**config.mk**
```make
export PLATFORM = ihp-sg13g2
export DESIGN_NAME = pipe_hazard_ctrl
export DESIGN_NICKNAME = d
export VERILOG_FILES = /design/src/rtl/pipe_hazard_ctrl.sv
export SDC_FILE = /design/constraint.sdc
export NUM_CORES = 1
export LEC_CHECK = 0
export ABC_AREA = 1
export BUFFER_PORTS_ARGS = -buffer_cell sg13g2_buf_4
export CORE_MARGIN = 18
export CORE_UTILIZATION = 53
export CTS_CLUSTER_DIAMETER = 150
export DETAILED_ROUTE_END_ITERATION = 7
export PLACE_DENSITY = 0.82
export SYNTH_ARGS = -nofsm -noshare
export SYNTH_HDL_FRONTEND = slang
export SYNTH_SLANG_ARGS = --single-unit
```
**constraint.sdc**
```tcl
create_clock -name clk -period 1.9 [get_ports clk]
set_input_delay 0.38 -clock clk [delete_from_list [all_inputs] [get_ports clk]]
set_output_delay 0.38 -clock clk [all_outputs]
set_load 0.02 [all_outputs]
```
**src/rtl/pipe_hazard_ctrl.sv**
```systemverilog
// pipe_hazard_ctrl: IF/ID front-end sequencer for the R2000 pipeline.
// Handles load-use, HI/LO interlock, taken branch (one delay slot), exceptions
// and instruction-memory wait states. It also owns the mult/div busy counter
// and a saturating stall-cycle counter.
// Ports:
//   clk, rst_n            clock and async active-low reset
//   i_id_*                register usage of the instruction in ID
//   i_ex_mem_read/i_ex_rt load in EX and its destination register
//   i_md_start_mult/div   mult/div issue from EX
//   i_br_taken, i_except  redirect requests
//   i_imem_ready          fetch returns a valid word this cycle
//   o_pc_en/o_pc_sel      PC load enable / source (00 +4, 01 branch, 10 vector)
//   o_ifid_en/o_ifid_flush, o_idex_flush   pipeline register controls
//   o_md_busy             HI/LO result pending
//   o_stall_cnt           saturating count of stalled RUN cycles
module pipe_hazard_ctrl #(
  parameter int unsigned MULT_CYCLES = 12,
  parameter int unsigned DIV_CYCLES  = 35,
  parameter int unsigned CNT_W       = 16
) (
  input  logic             clk,
  input  logic             rst_n,
  input  logic [4:0]       i_id_rs,
  input  logic [4:0]       i_id_rt,
  input  logic             i_id_uses_rs,
  input  logic             i_id_uses_rt,
  input  logic             i_id_reads_hilo,
  input  logic             i_id_md_op,
  input  logic             i_ex_mem_read,
  input  logic [4:0]       i_ex_rt,
  input  logic             i_md_start_mult,
  input  logic             i_md_start_div,
  input  logic             i_br_taken,
  input  logic             i_except,
  input  logic             i_imem_ready,
  output logic             o_pc_en,
  output logic [1:0]       o_pc_sel,
  output logic             o_ifid_en,
  output logic             o_ifid_flush,
  output logic             o_idex_flush,
  output logic             o_md_busy,
  output logic [CNT_W-1:0] o_stall_cnt
);

  localparam int unsigned MD_MAX = (DIV_CYCLES > MULT_CYCLES) ? DIV_CYCLES : MULT_CYCLES;
  localparam int unsigned MD_W   = $clog2(MD_MAX);

  localparam logic [1:0] PC_SEQ = 2'b00;
  localparam logic [1:0] PC_BR  = 2'b01;
  localparam logic [1:0] PC_EXC = 2'b10;

  typedef enum logic [1:0] {ST_RESET = 2'd0, ST_RUN = 2'd1, ST_EXC = 2'd2} state_t;

  state_t           r_state;
  state_t           w_next;
  logic [MD_W-1:0]  r_md_cnt;
  logic [CNT_W-1:0] r_stall_cnt;

  logic       w_md_busy;
  logic       w_load_use;
  logic       w_hilo_use;
  logic       w_pc_en;
  logic [1:0] w_pc_sel;
  logic       w_ifid_en;
  logic       w_ifid_flush;
  logic       w_idex_flush;

  assign w_md_busy  = (r_md_cnt != '0);
  // Register 0 never carries a loaded value, so it cannot create a hazard.
  assign w_load_use = i_ex_mem_read && (i_ex_rt != 5'd0) &&
                      ((i_id_uses_rs && (i_id_rs == i_ex_rt)) ||
                       (i_id_uses_rt && (i_id_rt == i_ex_rt)));
  assign w_hilo_use = w_md_busy && (i_id_reads_hilo || i_id_md_op);

  // Next-state and control decode; RESET values are the defaults.
  always_comb begin
    w_next       = r_state;
    w_pc_en      = 1'b0;
    w_pc_sel     = PC_SEQ;
    w_ifid_en    = 1'b0;
    w_ifid_flush = 1'b1;
    w_idex_flush = 1'b1;
    case (r_state)
      ST_RESET: w_next = ST_RUN;
      ST_RUN: begin
        w_pc_en      = 1'b1;
        w_ifid_en    = 1'b1;
        w_ifid_flush = 1'b0;
        w_idex_flush = 1'b0;
        if (i_except) begin
          w_pc_sel     = PC_EXC;
          w_ifid_flush = 1'b1;
          w_idex_flush = 1'b1;
          w_next       = ST_EXC;
        end else if (i_br_taken) begin
          // Delay slot in ID proceeds; the fetch behind it is squashed.
          w_pc_sel     = PC_BR;
          w_ifid_flush = 1'b1;
        end else if (w_load_use || w_hilo_use) begin
          w_pc_en      = 1'b0;
          w_ifid_en    = 1'b0;
          w_idex_flush = 1'b1;
        end else if (!i_imem_ready) begin
          // Fetch bubble: IF/ID takes a NOP while ID/EX drains.
          w_pc_en      = 1'b0;
          w_ifid_flush = 1'b1;
        end
      end
      ST_EXC: begin
        w_pc_en   = 1'b1;
        w_ifid_en = 1'b1;
        w_next    = ST_RUN;
        if (i_except) begin
          w_pc_sel = PC_EXC;
          w_next   = ST_EXC;
        end
      end
      default: w_next = ST_RESET;
    endcase
  end

  // State register.
  always_ff @(posedge clk or negedge rst_n) begin
    if (!rst_n) r_state <= ST_RESET;
    else        r_state <= w_next;
  end

  // HI/LO busy counter; an exception abandons the pending result.
  always_ff @(posedge clk or negedge rst_n) begin
    if (!rst_n) begin
      r_md_cnt <= '0;
    end else if (r_state == ST_RESET || i_except) begin
      r_md_cnt <= '0;
    end else if (i_md_start_div) begin
      r_md_cnt <= MD_W'(DIV_CYCLES - 1);
    end else if (i_md_start_mult) begin
      r_md_cnt <= MD_W'(MULT_CYCLES - 1);
    end else if (w_md_busy) begin
      r_md_cnt <= r_md_cnt - MD_W'(1);
    end
  end

  // Saturating count of RUN cycles in which the PC is held.
  always_ff @(posedge clk or negedge rst_n) begin
    if (!rst_n) begin
      r_stall_cnt <= '0;
    end else if (r_state == ST_RUN && !w_pc_en && r_stall_cnt != '1) begin
      r_stall_cnt <= r_stall_cnt + CNT_W'(1);
    end
  end

  assign o_pc_en      = w_pc_en;
  assign o_pc_sel     = w_pc_sel;
  assign o_ifid_en    = w_ifid_en;
  assign o_ifid_flush = w_ifid_flush;
  assign o_idex_flush = w_idex_flush;
  assign o_md_busy    = w_md_busy;
  assign o_stall_cnt  = r_stall_cnt;

endmodule

```
### After elaboration in Yosys (flattened, before gate mapping)

Cells that the tools add are included.
W data, S select, Z words.

* memories: 0
* word-level logic and storage cells: 56
* input bits: 27
* bits in registers: 24
* memory bits (writable): 0
* bits in latches: 0
* bits in read-only memories: 0

* shift-type cells: 0
* mux-type cells: 29
* multiply operators: 0
* $add $sub $neg: 2
* reduce and logical (&&, ||, !) cells: 16
* div/mod/pow operators: 0
* equal/unequal tests: 6
* order comparisons: 0
* bitwise operators: 0

Operators by type and width (count)
* $mux W6: 4
* $mux W1: 17
* $add A16 B1 Y16 const B: 1
* $ne A16 B16 Y1 const B: 1
* $eq A5 B5 Y1: 2
* $mux W2: 4
* $logic_and A1 B1 Y1: 7
* $pmux W2 S3: 1
* $reduce_bool A6 Y1: 1
* $sub A6 B1 Y6 const B: 1
* $reduce_bool A5 Y1: 1
* $logic_or A1 B1 Y1: 4
* $pmux W1 S2: 2
* $pmux W2 S2: 1
* $reduce_bool A4 Y1: 1
* $eq A2 B1 Y1 const B: 1
* $eq A2 B2 Y1 const B: 1
* $logic_not A2 Y1: 1
* $ne A2 B2 Y1 const B: 1
* $logic_not A1 Y1: 1

### Logic depth before layout (Yosys ltp)

Gate-level depths: netlist of run 1.

* word-level depth: 12
* gate-level depth with buffers: 14
* gate-level depth less buffers: 13

### Worst setup path after synthesis of run 1

OpenSTA, ideal clock, no wires.

* path kind: register -> register
* start: register r_stall_cnt[0] (netlist: o_stall_cnt[0])
* end: register r_stall_cnt[4] (netlist: o_stall_cnt[4])
* cell stages (with the launch flop): 13
* required time: 1.782 ns
* arrival time: 1.556 ns
* setup slack: 0.225 ns
* cells stage by stage: dfrbpq_1 > nand2_2 > nor3_2 > nand4_1 > nor3_2 > nand3_1 > nor3_2 > nand3_1 > buf_4 > nand2_2 > buf_8 > nand2_1 > nand2_1

* word-level cells in the longest chain between the ends: 2
* elaborated cells between the ends (all ways): 3
* those cells by class: add/sub (1); eq/ne (1); reduce/logical (1)

RTL lines
* start, declared: line 57 `logic [CNT_W-1:0] r_stall_cnt;`
* start signal, assigned: line 148 `r_stall_cnt <= r_stall_cnt + CNT_W'(1);`
* branches (longest 2 deep; another with $add A16 B1 Y16)

Parallel ways; which one is timed is not known.
A chain may end at the register's enable or synchronous reset.

### Final worst setup path of run 1

Same ends and word-level chain as after synthesis.

==> summary.md, run 1 <==
| Metric | Value |
|---|---|
| Root Driver | buf_4 |
| # setup viols final | 0 |
| # rows | 18 |
| Taps Inserted | 0 |
| Slew @ Worst Pin | 0.2286 ns |
| GR peak layer | Metal2 |
| Pwr dens | 411.7 mW/mm^2 |
| Largest net degree at the start of global routing | 9 |
| Die area | 0.01175 sq mm |
| Antenna diode count | 0 |
| Max-fanout violation count | 0 |
| RSZ-0062 raised after global routing | yes |
| Setup_tns | 0 ns |
| Synthesized area | 0.002780 sq mm |
| CTS tree | built |
| Initial antenna violation count | 0 |
| Slew HR | 0.9088 |
| First-pass GRT wire length | 8899 um |
| Dpl hpwl | 4594 um |
| Total Wirelength | 5498 um |
| Post-CTS Hold Fix Bufs | 0 |
| FMAX | 560.5 MHz |
| P_leak | 97.88 nW |
| Net Sw Power | 0.4011 mW |
| CP Max Fanout | 8 |
| Leading area contributor after synthesis | dfrbpq_1 |
| Remaining Overflow, GRT | 0 |
| Die Y | 108.4 um |
| CTS sink count | 24 |
| Vias per cell | 5.189 |
| Clk pwr share | 0.132 |
| Clock-pin slew on the worst setup and hold paths | 0.05 ns |
| R2R Path Start | o_stall_cnt[0] |
| Final Max Tran Viols | 0 |
| Peak supply drop | 0.008255 V |
| Outcome | finished, final reports clean |
| Clk_skew | 0.006074 ns |
| # port buffers | 49 |
| Inserted Clock Buffers | 5 |
| Via count | 1458 |
| Critical path required time | 1.97 ns |
| DIE WIDTH | 108.4 um |
| CORE AREA | 0.004899 sq mm |
| Initial DRC count | 67 |
| Hold Fails Final Rpt | 0 |
| TritonRoute pass-1 iters | 4 |
| Unique masters post-synth | 22 |
| DR WL/cell | 19.57 um |
| Top post-synthesis cells by area | dfrbpq_1, nand2_1, nand3_1 |
| Warnings, synthesis | 1 |
| Final GP Congestion | 0.4937 |
| Area Overhead vs Synth | 32.57% |
| RR Endpoint | o_stall_cnt[4] |
| # fillers | 245 |
| Metal4 usage | 0 |
| Crit start category | register |
| Crit path time final | 1.784 ns |
| Fin nets | 310 |
| Initial Utilization | 0.5674 |
| Comb pwr share | 0.325 |
| Proportion of layout cells with a drive suffix above 1 | 0.2527 |
| Sequential share of the synthesized area | 0.4230 |
| Most frequent cells in the layout | buf_4, nand2_1, inv_1, dfrbpq_1, nor2_1 |
| Vias in the first global route | 1483 |
| Synth Register Bits | 24 |
| Worst-Skew Late Latency | 0.19 ns |
| Net Count, Synth | 238 |
| Sequential fraction of design power | 0.543 |
| GRT Util Overall | 0.06536 |
| Worst path arrival time | 1.86 ns |
| HP Class | register to register |
| Max-Cap Viols | 0 |
| Post-route ant nets | 0 |
| Area share of the largest cell type after synthesis | 0.4230 |
| Total power | 1.517 mW |
| Metal2 Use GR | 0.1860 |
| Post-route DRC | 0 |
| Worst R2R Setup Slack | 0.12 ns |
| Crit path capture type | register |
| Critical path class | register to register |
| Pint | 1.116 mW |
| # IOs | 50 |
| H-Tree Depth | 2 |
| Syn avg cell area | 13.17 sq um |
| Min-delay src | o_stall_cnt[3] |
| Final worst-path cycle share | 0.9389 |
| Switching Fraction | 0.2644 |
| Commonest non-fill, non-tap cell in the layout | buf_4 |
| Synth Instances | 211 |
| Longest Clk Path Bufs | 2 |
| Cell depth of the worst hold path | 2 |
| FF-to-FF path depth | 11 |
| GRT Metal3 Usage | 0.08862 |
| Hold path endpoint | o_stall_cnt[3] |
-- worst max path at each step --
stage | start | endpoint | slack, ns | depth (start not counted)
after floorplan | o_stall_cnt[0] | o_stall_cnt[4] | 0.23 | 12
after global placement | r_md_cnt[0] | o_pc_en | 0.15 | 12
after detailed placement | r_md_cnt[0] | o_pc_en | 0.13 | 12
after CTS | r_md_cnt[0] | o_pc_en | 0.02 | 12
after global routing | r_md_cnt[1] | o_pc_en | -0.06 | 12
final | o_stall_cnt[0] | o_stall_cnt[4] | 0.12 | 11
-- power by group through the flow --
stage / clock network, mW / registers, mW / logic (mW)
2_1_floorplan: 0 / 0.841 / 0.256
3_3_place_gp: 0 / 0.827 / 0.464
3_5_place_dp: 0 / 0.831 / 0.465
4_1_cts: 0.204 / 0.822 / 0.476
5_1_grt: 0.216 / 0.830 / 0.543
6_report: 0.200 / 0.824 / 0.493
-- repair_timing --
item,in CTS,in global routing
hold endpoints to repair,0,0
pin swaps,1,6
resized for setup,1,6
setup endpoints to repair,1,9
setup buffers,2,7
-- registers in the layout (all words and copies together), names as in the netlist --
name and cells:
o_stall_cnt 16, r_md_cnt 6, r_state 2
-- synthesized netlist by cell type (all sizes together) --
library cell  count
a21oi             9
and3              1
buf               4
dfrbpq           24
inv              28
nand2            51
nand2b            2
nand3            20
nand3b            1
nand4             1
nor2             25
nor2b             8
nor3              9
nor4              1
o21ai            13
xnor2             5
xor2              9
-- through the flow --
stage | area, sq um | setup WS, ns | util | hold slack (ns) | instances
after CTS | 3618 | 0.02165 | 0.7385 | 0.3099 | 274
after global placement | 3527 | 0.1461 | 0.7200 | 0.2884 | 267
final | 3685 | 0.1160 | 0.7522 | 0.3052 | 281
after global routing | 3685 | -0.05986 | 0.7522 | 0.3335 | 281
after floorplan | 2780 | 0.2254 | - | 0.2952 | 211
after detailed placement | 3527 | 0.1339 | 0.7200 | 0.2963 | 267
-- cell type report --
| class | count | area, sq um | share of cell area |
|---|---|---|---|
| multi-input combinational | 155 | 1406 | 0.3816 |
| clock buffer | 5 | 72.58 | 0.01969 |
| timing repair buffer | 69 | 874.5 | 0.2373 |
| sequential | 24 | 1178 | 0.3195 |
| inverter | 28 | 154.2 | 0.04185 |
-- kinds of logic (layout without fill, tap and decap cells) --
family	after synthesis	in the layout	synth area share
simple gates	119	119	0.3557
buf+inv	32	102	0.07637
flops	24	24	0.4230
compound gates	22	22	0.07180
xor+xnor	14	14	0.07311
-- worst max-delay path, cell delays in order (launching register included) --
cell and delay [ns]:
dfrbpq_1 0.25, nand2_2 0.10, nor3_2 0.17, nand4_1 0.18, nor3_2 0.11, nand3_1 0.14, nor3_2 0.14, nand3_1 0.15
buf_1 0.17, buf_2 0.15, nand3_1 0.06, nand2_1 0.06
-- layer usage --
metal / vias up / wire length (um)
Metal5: - / 0
Metal4: 0 / 59
Metal2: 611 / 3514
Metal1: 831 / -
Metal3: 16 / 1924
Note: power is estimated with default switching activity, not from simulation.
==> inputs of run 2 (changes only) <==
--- a/config.mk
+++ b/config.mk
@@ -8,10 +8,10 @@
 export ABC_AREA = 1
 export BUFFER_PORTS_ARGS = -buffer_cell sg13g2_buf_4
 export CORE_MARGIN = 18
-export CORE_UTILIZATION = 53
+export CORE_UTILIZATION = 55
 export CTS_CLUSTER_DIAMETER = 150
 export DETAILED_ROUTE_END_ITERATION = 7
-export PLACE_DENSITY = 0.82
+export PLACE_DENSITY = 0.84
 export SYNTH_ARGS = -nofsm -noshare
 export SYNTH_HDL_FRONTEND = slang
 export SYNTH_SLANG_ARGS = --single-unit
==> constraint.sdc (replaced) <==
create_clock -name clk -period 2.28 [get_ports clk]
set_input_delay 0.456 -clock clk [delete_from_list [all_inputs] [get_ports clk]]
set_output_delay 0.456 -clock clk [all_outputs]
set_load 0.02 [all_outputs]
==> run 2 against run 1 <==
Against the previous run:
- sequential share of layout area rose by 1.0 points
- clock skew fell by 0.0041 ns
- power fell by 19%
- non-clock buffer count fell by 12
- setup slack improved by 0.12 ns
- first-iteration DRC count fell by 30%
- critical endpoint is now o_pc_en
- largest power group unchanged
- highest routed layer unchanged
==> summary.md, run 2 (synthesized netlist as in run 1, its figures left out) <==
| Metric | Value |
|---|---|
| Final worst-path cycle share | 0.8968 |
| Flip-flop and latch area | 0.001176 sq mm |
| Worst path arrival time | 1.59 ns |
| Hold Fails Final Rpt | 0 |
| CTS tree | built |
| TritonRoute pass-1 iters | 4 |
| Die area | 0.01147 sq mm |
| Post-layout instance area | 0.003565 sq mm |
| Dpl hpwl | 4256 um |
| Cell depth of the worst hold path | 2 |
| DR top layer | Metal4 |
| Critical path required time | 1.82 ns |
| CORE AREA | 0.004801 sq mm |
| FMAX | 489.0 MHz |
| Final GP Congestion | 0.5030 |
| RR Endpoint | o_stall_cnt[9] |
| RSZ-0062 raised after global routing | no |
| Clock-pin slew on the worst setup and hold paths | 0.04 ns |
| Peak supply drop | 0.005062 V |
| Proportion of layout cells with a drive suffix above 1 | 0.2305 |
| Initial Utilization | 0.5790 |
| Metal2 Wirelength | 3061 um |
| # IOs | 50 |
| Worst-Skew Late Latency | 0.19 ns |
| Crit start category | register |
| CP Max Fanout | 3 |
| Slew HR | 0.9043 |
| Metal3 wire length | 1962 um |
| Worst R2R Setup Slack | 0.29 ns |
| Fin nets | 298 |
| Max-Cap Viols | 0 |
| Multi-input combinational cell area | 0.001395 sq mm |
| Area Overhead vs Synth | 28.26% |
| FF-to-FF path depth | 11 |
| Via count | 1400 |
| GRT Util Overall | 0.06730 |
| Antenna diode count | 0 |
| Final Max Tran Viols | 0 |
| Post-CTS Hold Fix Bufs | 0 |
| HP Class | register to register |
| Total Wirelength | 5064 um |
| Placed cell areas | 0.003489 sq mm |
| Most frequent cells in the layout | buf_4, nand2_1, inv_1, dfrbpq_1, nor2_1 |
| Max reg flops | 16 |
| Crit path launch | r_md_cnt[0] |
| Longest Clk Path Bufs | 2 |
| Setup_tns | 0 ns |
| Initial antenna violation count | 0 |
| Post-route ant nets | 0 |
| # setup viols final | 0 |
| # fillers | 251 |
| Metal4 wire len | 40 um |
| Remaining Overflow, GRT | 0 |
| Crit path time final | 2.045 ns |
| Root Driver | buf_4 |
| DIE WIDTH | 107.1 um |
| End of the critical path | o_pc_en |
| Post-route DRC | 0 |
| P_leak | 96.72 nW |
| # port buffers | 49 |
| Outcome | finished, final reports clean |
| Initial DRC count | 47 |
| Commonest non-fill, non-tap cell in the layout | buf_4 |
| Slew @ Worst Pin | 0.2398 ns |
| # rows | 18 |
| Vias in the first global route | 1473 |
| R2R Path Start | o_stall_cnt[0] |
| Hold WS | 0.3095 ns |
| Inserted Clock Buffers | 5 |
| First-pass GRT wire length | 8632 um |
| Pwr dens | 346.5 mW/mm^2 |
| Clk_skew | 0.002010 ns |
| Max-fanout violation count | 0 |
| H-Tree Depth | 2 |
| Die Y | 107.1 um |
| Vias per cell | 5.204 |
| Critical path class | register to output pin |
| Crit path capture type | output pin |
| DR WL/cell | 18.83 um |
| CTS sink count | 24 |
| Taps Inserted | 0 |
| Largest net degree at the start of global routing | 9 |
==> run 2: cell types whose count changed in the layout (fill, tap and decap cells not counted), moves of 2 or more <==
cell / delta
nor2_2: -2
nor2_1: +2
buf_1: -8
buf_2: -2
buf_4: -2
==> run 2: worst max-delay path: stages, from the launching register on <==
cell and delay [ns]:
dfrbpq_1 0.19, nor2_1 0.10, inv_1 0.09, nor2_1 0.07, nand2b_1 0.12, nor2_2 0.09
nand2b_1 0.11, o21ai_1 0.07, nand2_1 0.11, o21ai_1 0.15, inv_1 0.07, o21ai_1 0.11
buf_4 0.14
==> run 2: how the worst min path moves through the flow <==
stage,to,start,slack (ns)
2_1_floorplan,r_md_cnt[1],r_md_cnt[1],0.30
3_3_place_gp,o_stall_cnt[3],o_stall_cnt[3],0.29
3_5_place_dp,o_stall_cnt[3],o_stall_cnt[3],0.30
4_1_cts,o_stall_cnt[3],o_stall_cnt[3],0.31
5_1_grt,o_stall_cnt[3],o_stall_cnt[3],0.33
6_report,o_stall_cnt[3],o_stall_cnt[3],0.31
==> run 2: what timing repair did <==
item | in CTS | in global routing
setup endpoints to repair | 0 | 1
hold endpoints to repair | 0 | 0
resized for setup | 0 | 1
setup buffers | 0 | 0
==> run 2: cell type report <==
cell class / count / area share
sequential: 24 / 0.3298
clock buffer: 5 / 0.02036
timing repair buffer: 57 / 0.2158
inverter: 28 / 0.04275
multi-input combinational: 155 / 0.3913
==> run 2: per-layer routing <==
metal	vias up	GRT usage
Metal2	578	0.1801
Metal1	805	-
Metal5	-	0
Metal3	17	0.09905
Metal4	0	0
==> run 2: power by group <==
group	switching [mW]	internal [mW]	total [mW]
logic	0.210	0.177	0.386
clock network	0.0844	0.0808	0.165
registers	0.0315	0.652	0.684
total	0.325	0.910	1.24
==> run 2: stage by stage <==
stage / instances / utilization / setup WS, ns / total power, mW
final: 269 / 0.7426 / 0.2352 / 1.236
after global routing: 269 / 0.7426 / 0.03029 / 1.303
after CTS: 269 / 0.7419 / 0.1975 / 1.242
after detailed placement: 264 / 0.7268 / 0.2861 / 1.075
after global placement: 264 / 0.7268 / 0.3493 / 1.071
after floorplan: 211 / - / 0.5473 / 0.9138
==> inputs of run 3 (changes only) <==
--- a/config.mk
+++ b/config.mk
@@ -8,10 +8,10 @@
 export ABC_AREA = 1
 export BUFFER_PORTS_ARGS = -buffer_cell sg13g2_buf_4
 export CORE_MARGIN = 18
-export CORE_UTILIZATION = 55
+export CORE_UTILIZATION = 48
 export CTS_CLUSTER_DIAMETER = 150
 export DETAILED_ROUTE_END_ITERATION = 7
-export PLACE_DENSITY = 0.84
+export PLACE_DENSITY = 0.78
 export SYNTH_ARGS = -nofsm -noshare
 export SYNTH_HDL_FRONTEND = slang
 export SYNTH_SLANG_ARGS = --single-unit
==> constraint.sdc (replaced) <==
create_clock -name clk -period 1.7 [get_ports clk]
set_input_delay 0.34 -clock clk [delete_from_list [all_inputs] [get_ports clk]]
set_output_delay 0.34 -clock clk [all_outputs]
set_load 0.02 [all_outputs]
==> run 3 against run 2 <==
Against the previous run:
- the flow now finishes with violations (setup timing)
- setup slack got worse by 0.26 ns
- global-route usage decreased by 0.33 points
- non-clock buffer count increased by 17
- critical path type unchanged
- largest power group unchanged
- highest routed layer unchanged
==> summary.md, run 3 (synthesized netlist as in run 1, its figures left out) <==
| Metric | Value |
|---|---|
| Final Max Tran Viols | 0 |
| # rows | 19 |
| Crit path max-delay family | simple AND/OR/NAND/NOR gates |
| Slew @ Worst Pin | 0.2315 ns |
| Clk_skew | 0.001872 ns |
| Critical path class | register to output pin |
| Fin nets | 315 |
| Worst Path Buf+Inv | 3 |
| Via count | 1474 |
| Max reg flops | 16 |
| Total Wirelength | 5499 um |
| RSZ-0062 raised after global routing | yes |
| Antenna diode count | 0 |
| # setup viols final | 1 |
| Vias in the first global route | 1487 |
| Critical path's slowest cell | dfrbpq_2 |
| CORE AREA | 0.005447 sq mm |
| Fin util | 0.6862 |
| Max-fanout violation count | 0 |
| CTS sink count | 24 |
| Largest net degree at the start of global routing | 9 |
| P_leak | 129.7 nW |
| DR WL/cell | 19.23 um |
| Hold path endpoint | o_stall_cnt[3] |
| Critical path required time | 1.36 ns |
| Commonest non-fill, non-tap cell in the layout | buf_4 |
| Crit-path cells | nor2_2, inv_2, nor2_2, nand2b_1, nor2_2, nand2b_1, o21ai_1, nand2_1, o21ai_1, inv_1, o21ai_1, buf_4 |
| Post-place setup slack | 0.04698 ns |
| Slew HR | 0.9077 |
| Inserted Clock Buffers | 5 |
| Worst R2R Setup Slack | 0.16 ns |
| Outcome | finished with violations |
| Pwr dens | 466.1 mW/mm^2 |
| Final worst-path cycle share | 1.017 |
| Die Y | 112.1 um |
| Initial antenna violation count | 0 |
| Crit path capture type | output pin |
| Remaining Overflow, GRT | 0 |
| Hold Fails Final Rpt | 0 |
| # IOs | 50 |
| Taps Inserted | 0 |
| Placed cell areas | 0.003544 sq mm |
| Root Driver | buf_4 |
| Worst path arrival time | 1.39 ns |
| Non-Filler Instances | 286 |
| CP max stage delay | 0.20 ns |
| Crit path time final | 1.729 ns |
| First-pass GRT wire length | 8913 um |
| Total power | 1.742 mW |
| Vias per cell | 5.154 |
| Die area | 0.01257 sq mm |
| Clock-pin slew on the worst setup and hold paths | 0.04 ns |
| Longest Clk Path Bufs | 2 |
| DIE WIDTH | 112.1 um |
| # port buffers | 49 |
| Area Overhead vs Synth | 34.46% |
| Initial Utilization | 0.5103 |
| RR Endpoint | o_stall_cnt[9] |
| Final setup margin | -0.02879 ns |
| Min-delay src | o_stall_cnt[3] |
| Post-Place Cells | 269 |
| Post-layout instance area | 0.003738 sq mm |
| CP Max Fanout | 3 |
| R2R Path Start | o_stall_cnt[2] |
| Peak supply drop | 0.003034 V |
| FMAX | 578.4 MHz |
| Crit start category | register |
| Final GP Congestion | 0.4640 |
| FF-to-FF path depth | 11 |
| Setup_tns | -0.02879 ns |
| Cell depth of the worst hold path | 2 |
| Failing checks | setup timing |
| Hold WS | 0.3025 ns |
| Worst-Skew Late Latency | 0.19 ns |
| Post-route DRC | 0 |
| Proportion of layout cells with a drive suffix above 1 | 0.2587 |
| CTS tree | built |
| TritonRoute pass-1 iters | 4 |
| Dpl hpwl | 4409 um |
| Initial DRC count | 94 |
| GRT Util Overall | 0.06399 |
| Max-Cap Viols | 0 |
| H-Tree Depth | 2 |
| Most frequent cells in the layout | buf_4, nand2_1, inv_1, dfrbpq_1, buf_1 |
| Post-route ant nets | 0 |
| HP Class | register to register |
[run 3: cell count changes in the layout (fill, tap and decap cells not counted), moves of 2 or more]
cell      change
nor2_2        +3
buf_2         +2
dfrbpq_1      -3
buf_1        +13
dfrbpq_2      +3
nor2_1        -3
[run 3: final cells by class]
cell class,count,area [sq um]
clock buffer,5,72.58
fill,281,1709
inverter,28,154.2
multi-input combinational,155,1410
sequential,24,1181
timing repair buffer,74,919.9
[run 3: repair_timing]
item,in CTS,in global routing
setup buffers,4,9
pin swaps,2,7
setup endpoints to repair,2,19
hold buffers,0,0
gates resized for setup,2,8
[run 3: per-layer routing]
metal	global-route usage	vias up	wire length, um
Metal1	-	840	-
Metal2	0.1832	605	3307
Metal3	0.08522	29	1967
Metal4	0	0	225
Metal5	0	-	0
[run 3: tightest hold or removal path, stage by stage (launching register included)]
cell and delay [ns]:
dfrbpq_1 0.19, nand2_1 0.04, nand2_1 0.04
[run 3: worst max path at each step]
stage	to	slack (ns)	start	cells past startpoint
2_1_floorplan	o_stall_cnt[4]	0.03	o_stall_cnt[0]	12
3_3_place_gp	o_pc_en	0.1	r_md_cnt[0]	12
3_5_place_dp	o_pc_en	0.05	r_md_cnt[0]	12
4_1_cts	o_pc_en	0.03	r_md_cnt[0]	12
5_1_grt	o_pc_en	-0.19	r_md_cnt[0]	12
6_report	o_pc_en	-0.03	r_md_cnt[0]	12
[run 3: power breakdown]
| group | internal, mW | total (mW) | switching (mW) |
|---|---|---|---|
| Combinational | 0.290 | 0.592 | 0.302 |
| Clock | 0.108 | 0.224 | 0.116 |
| Sequential | 0.880 | 0.926 | 0.0455 |
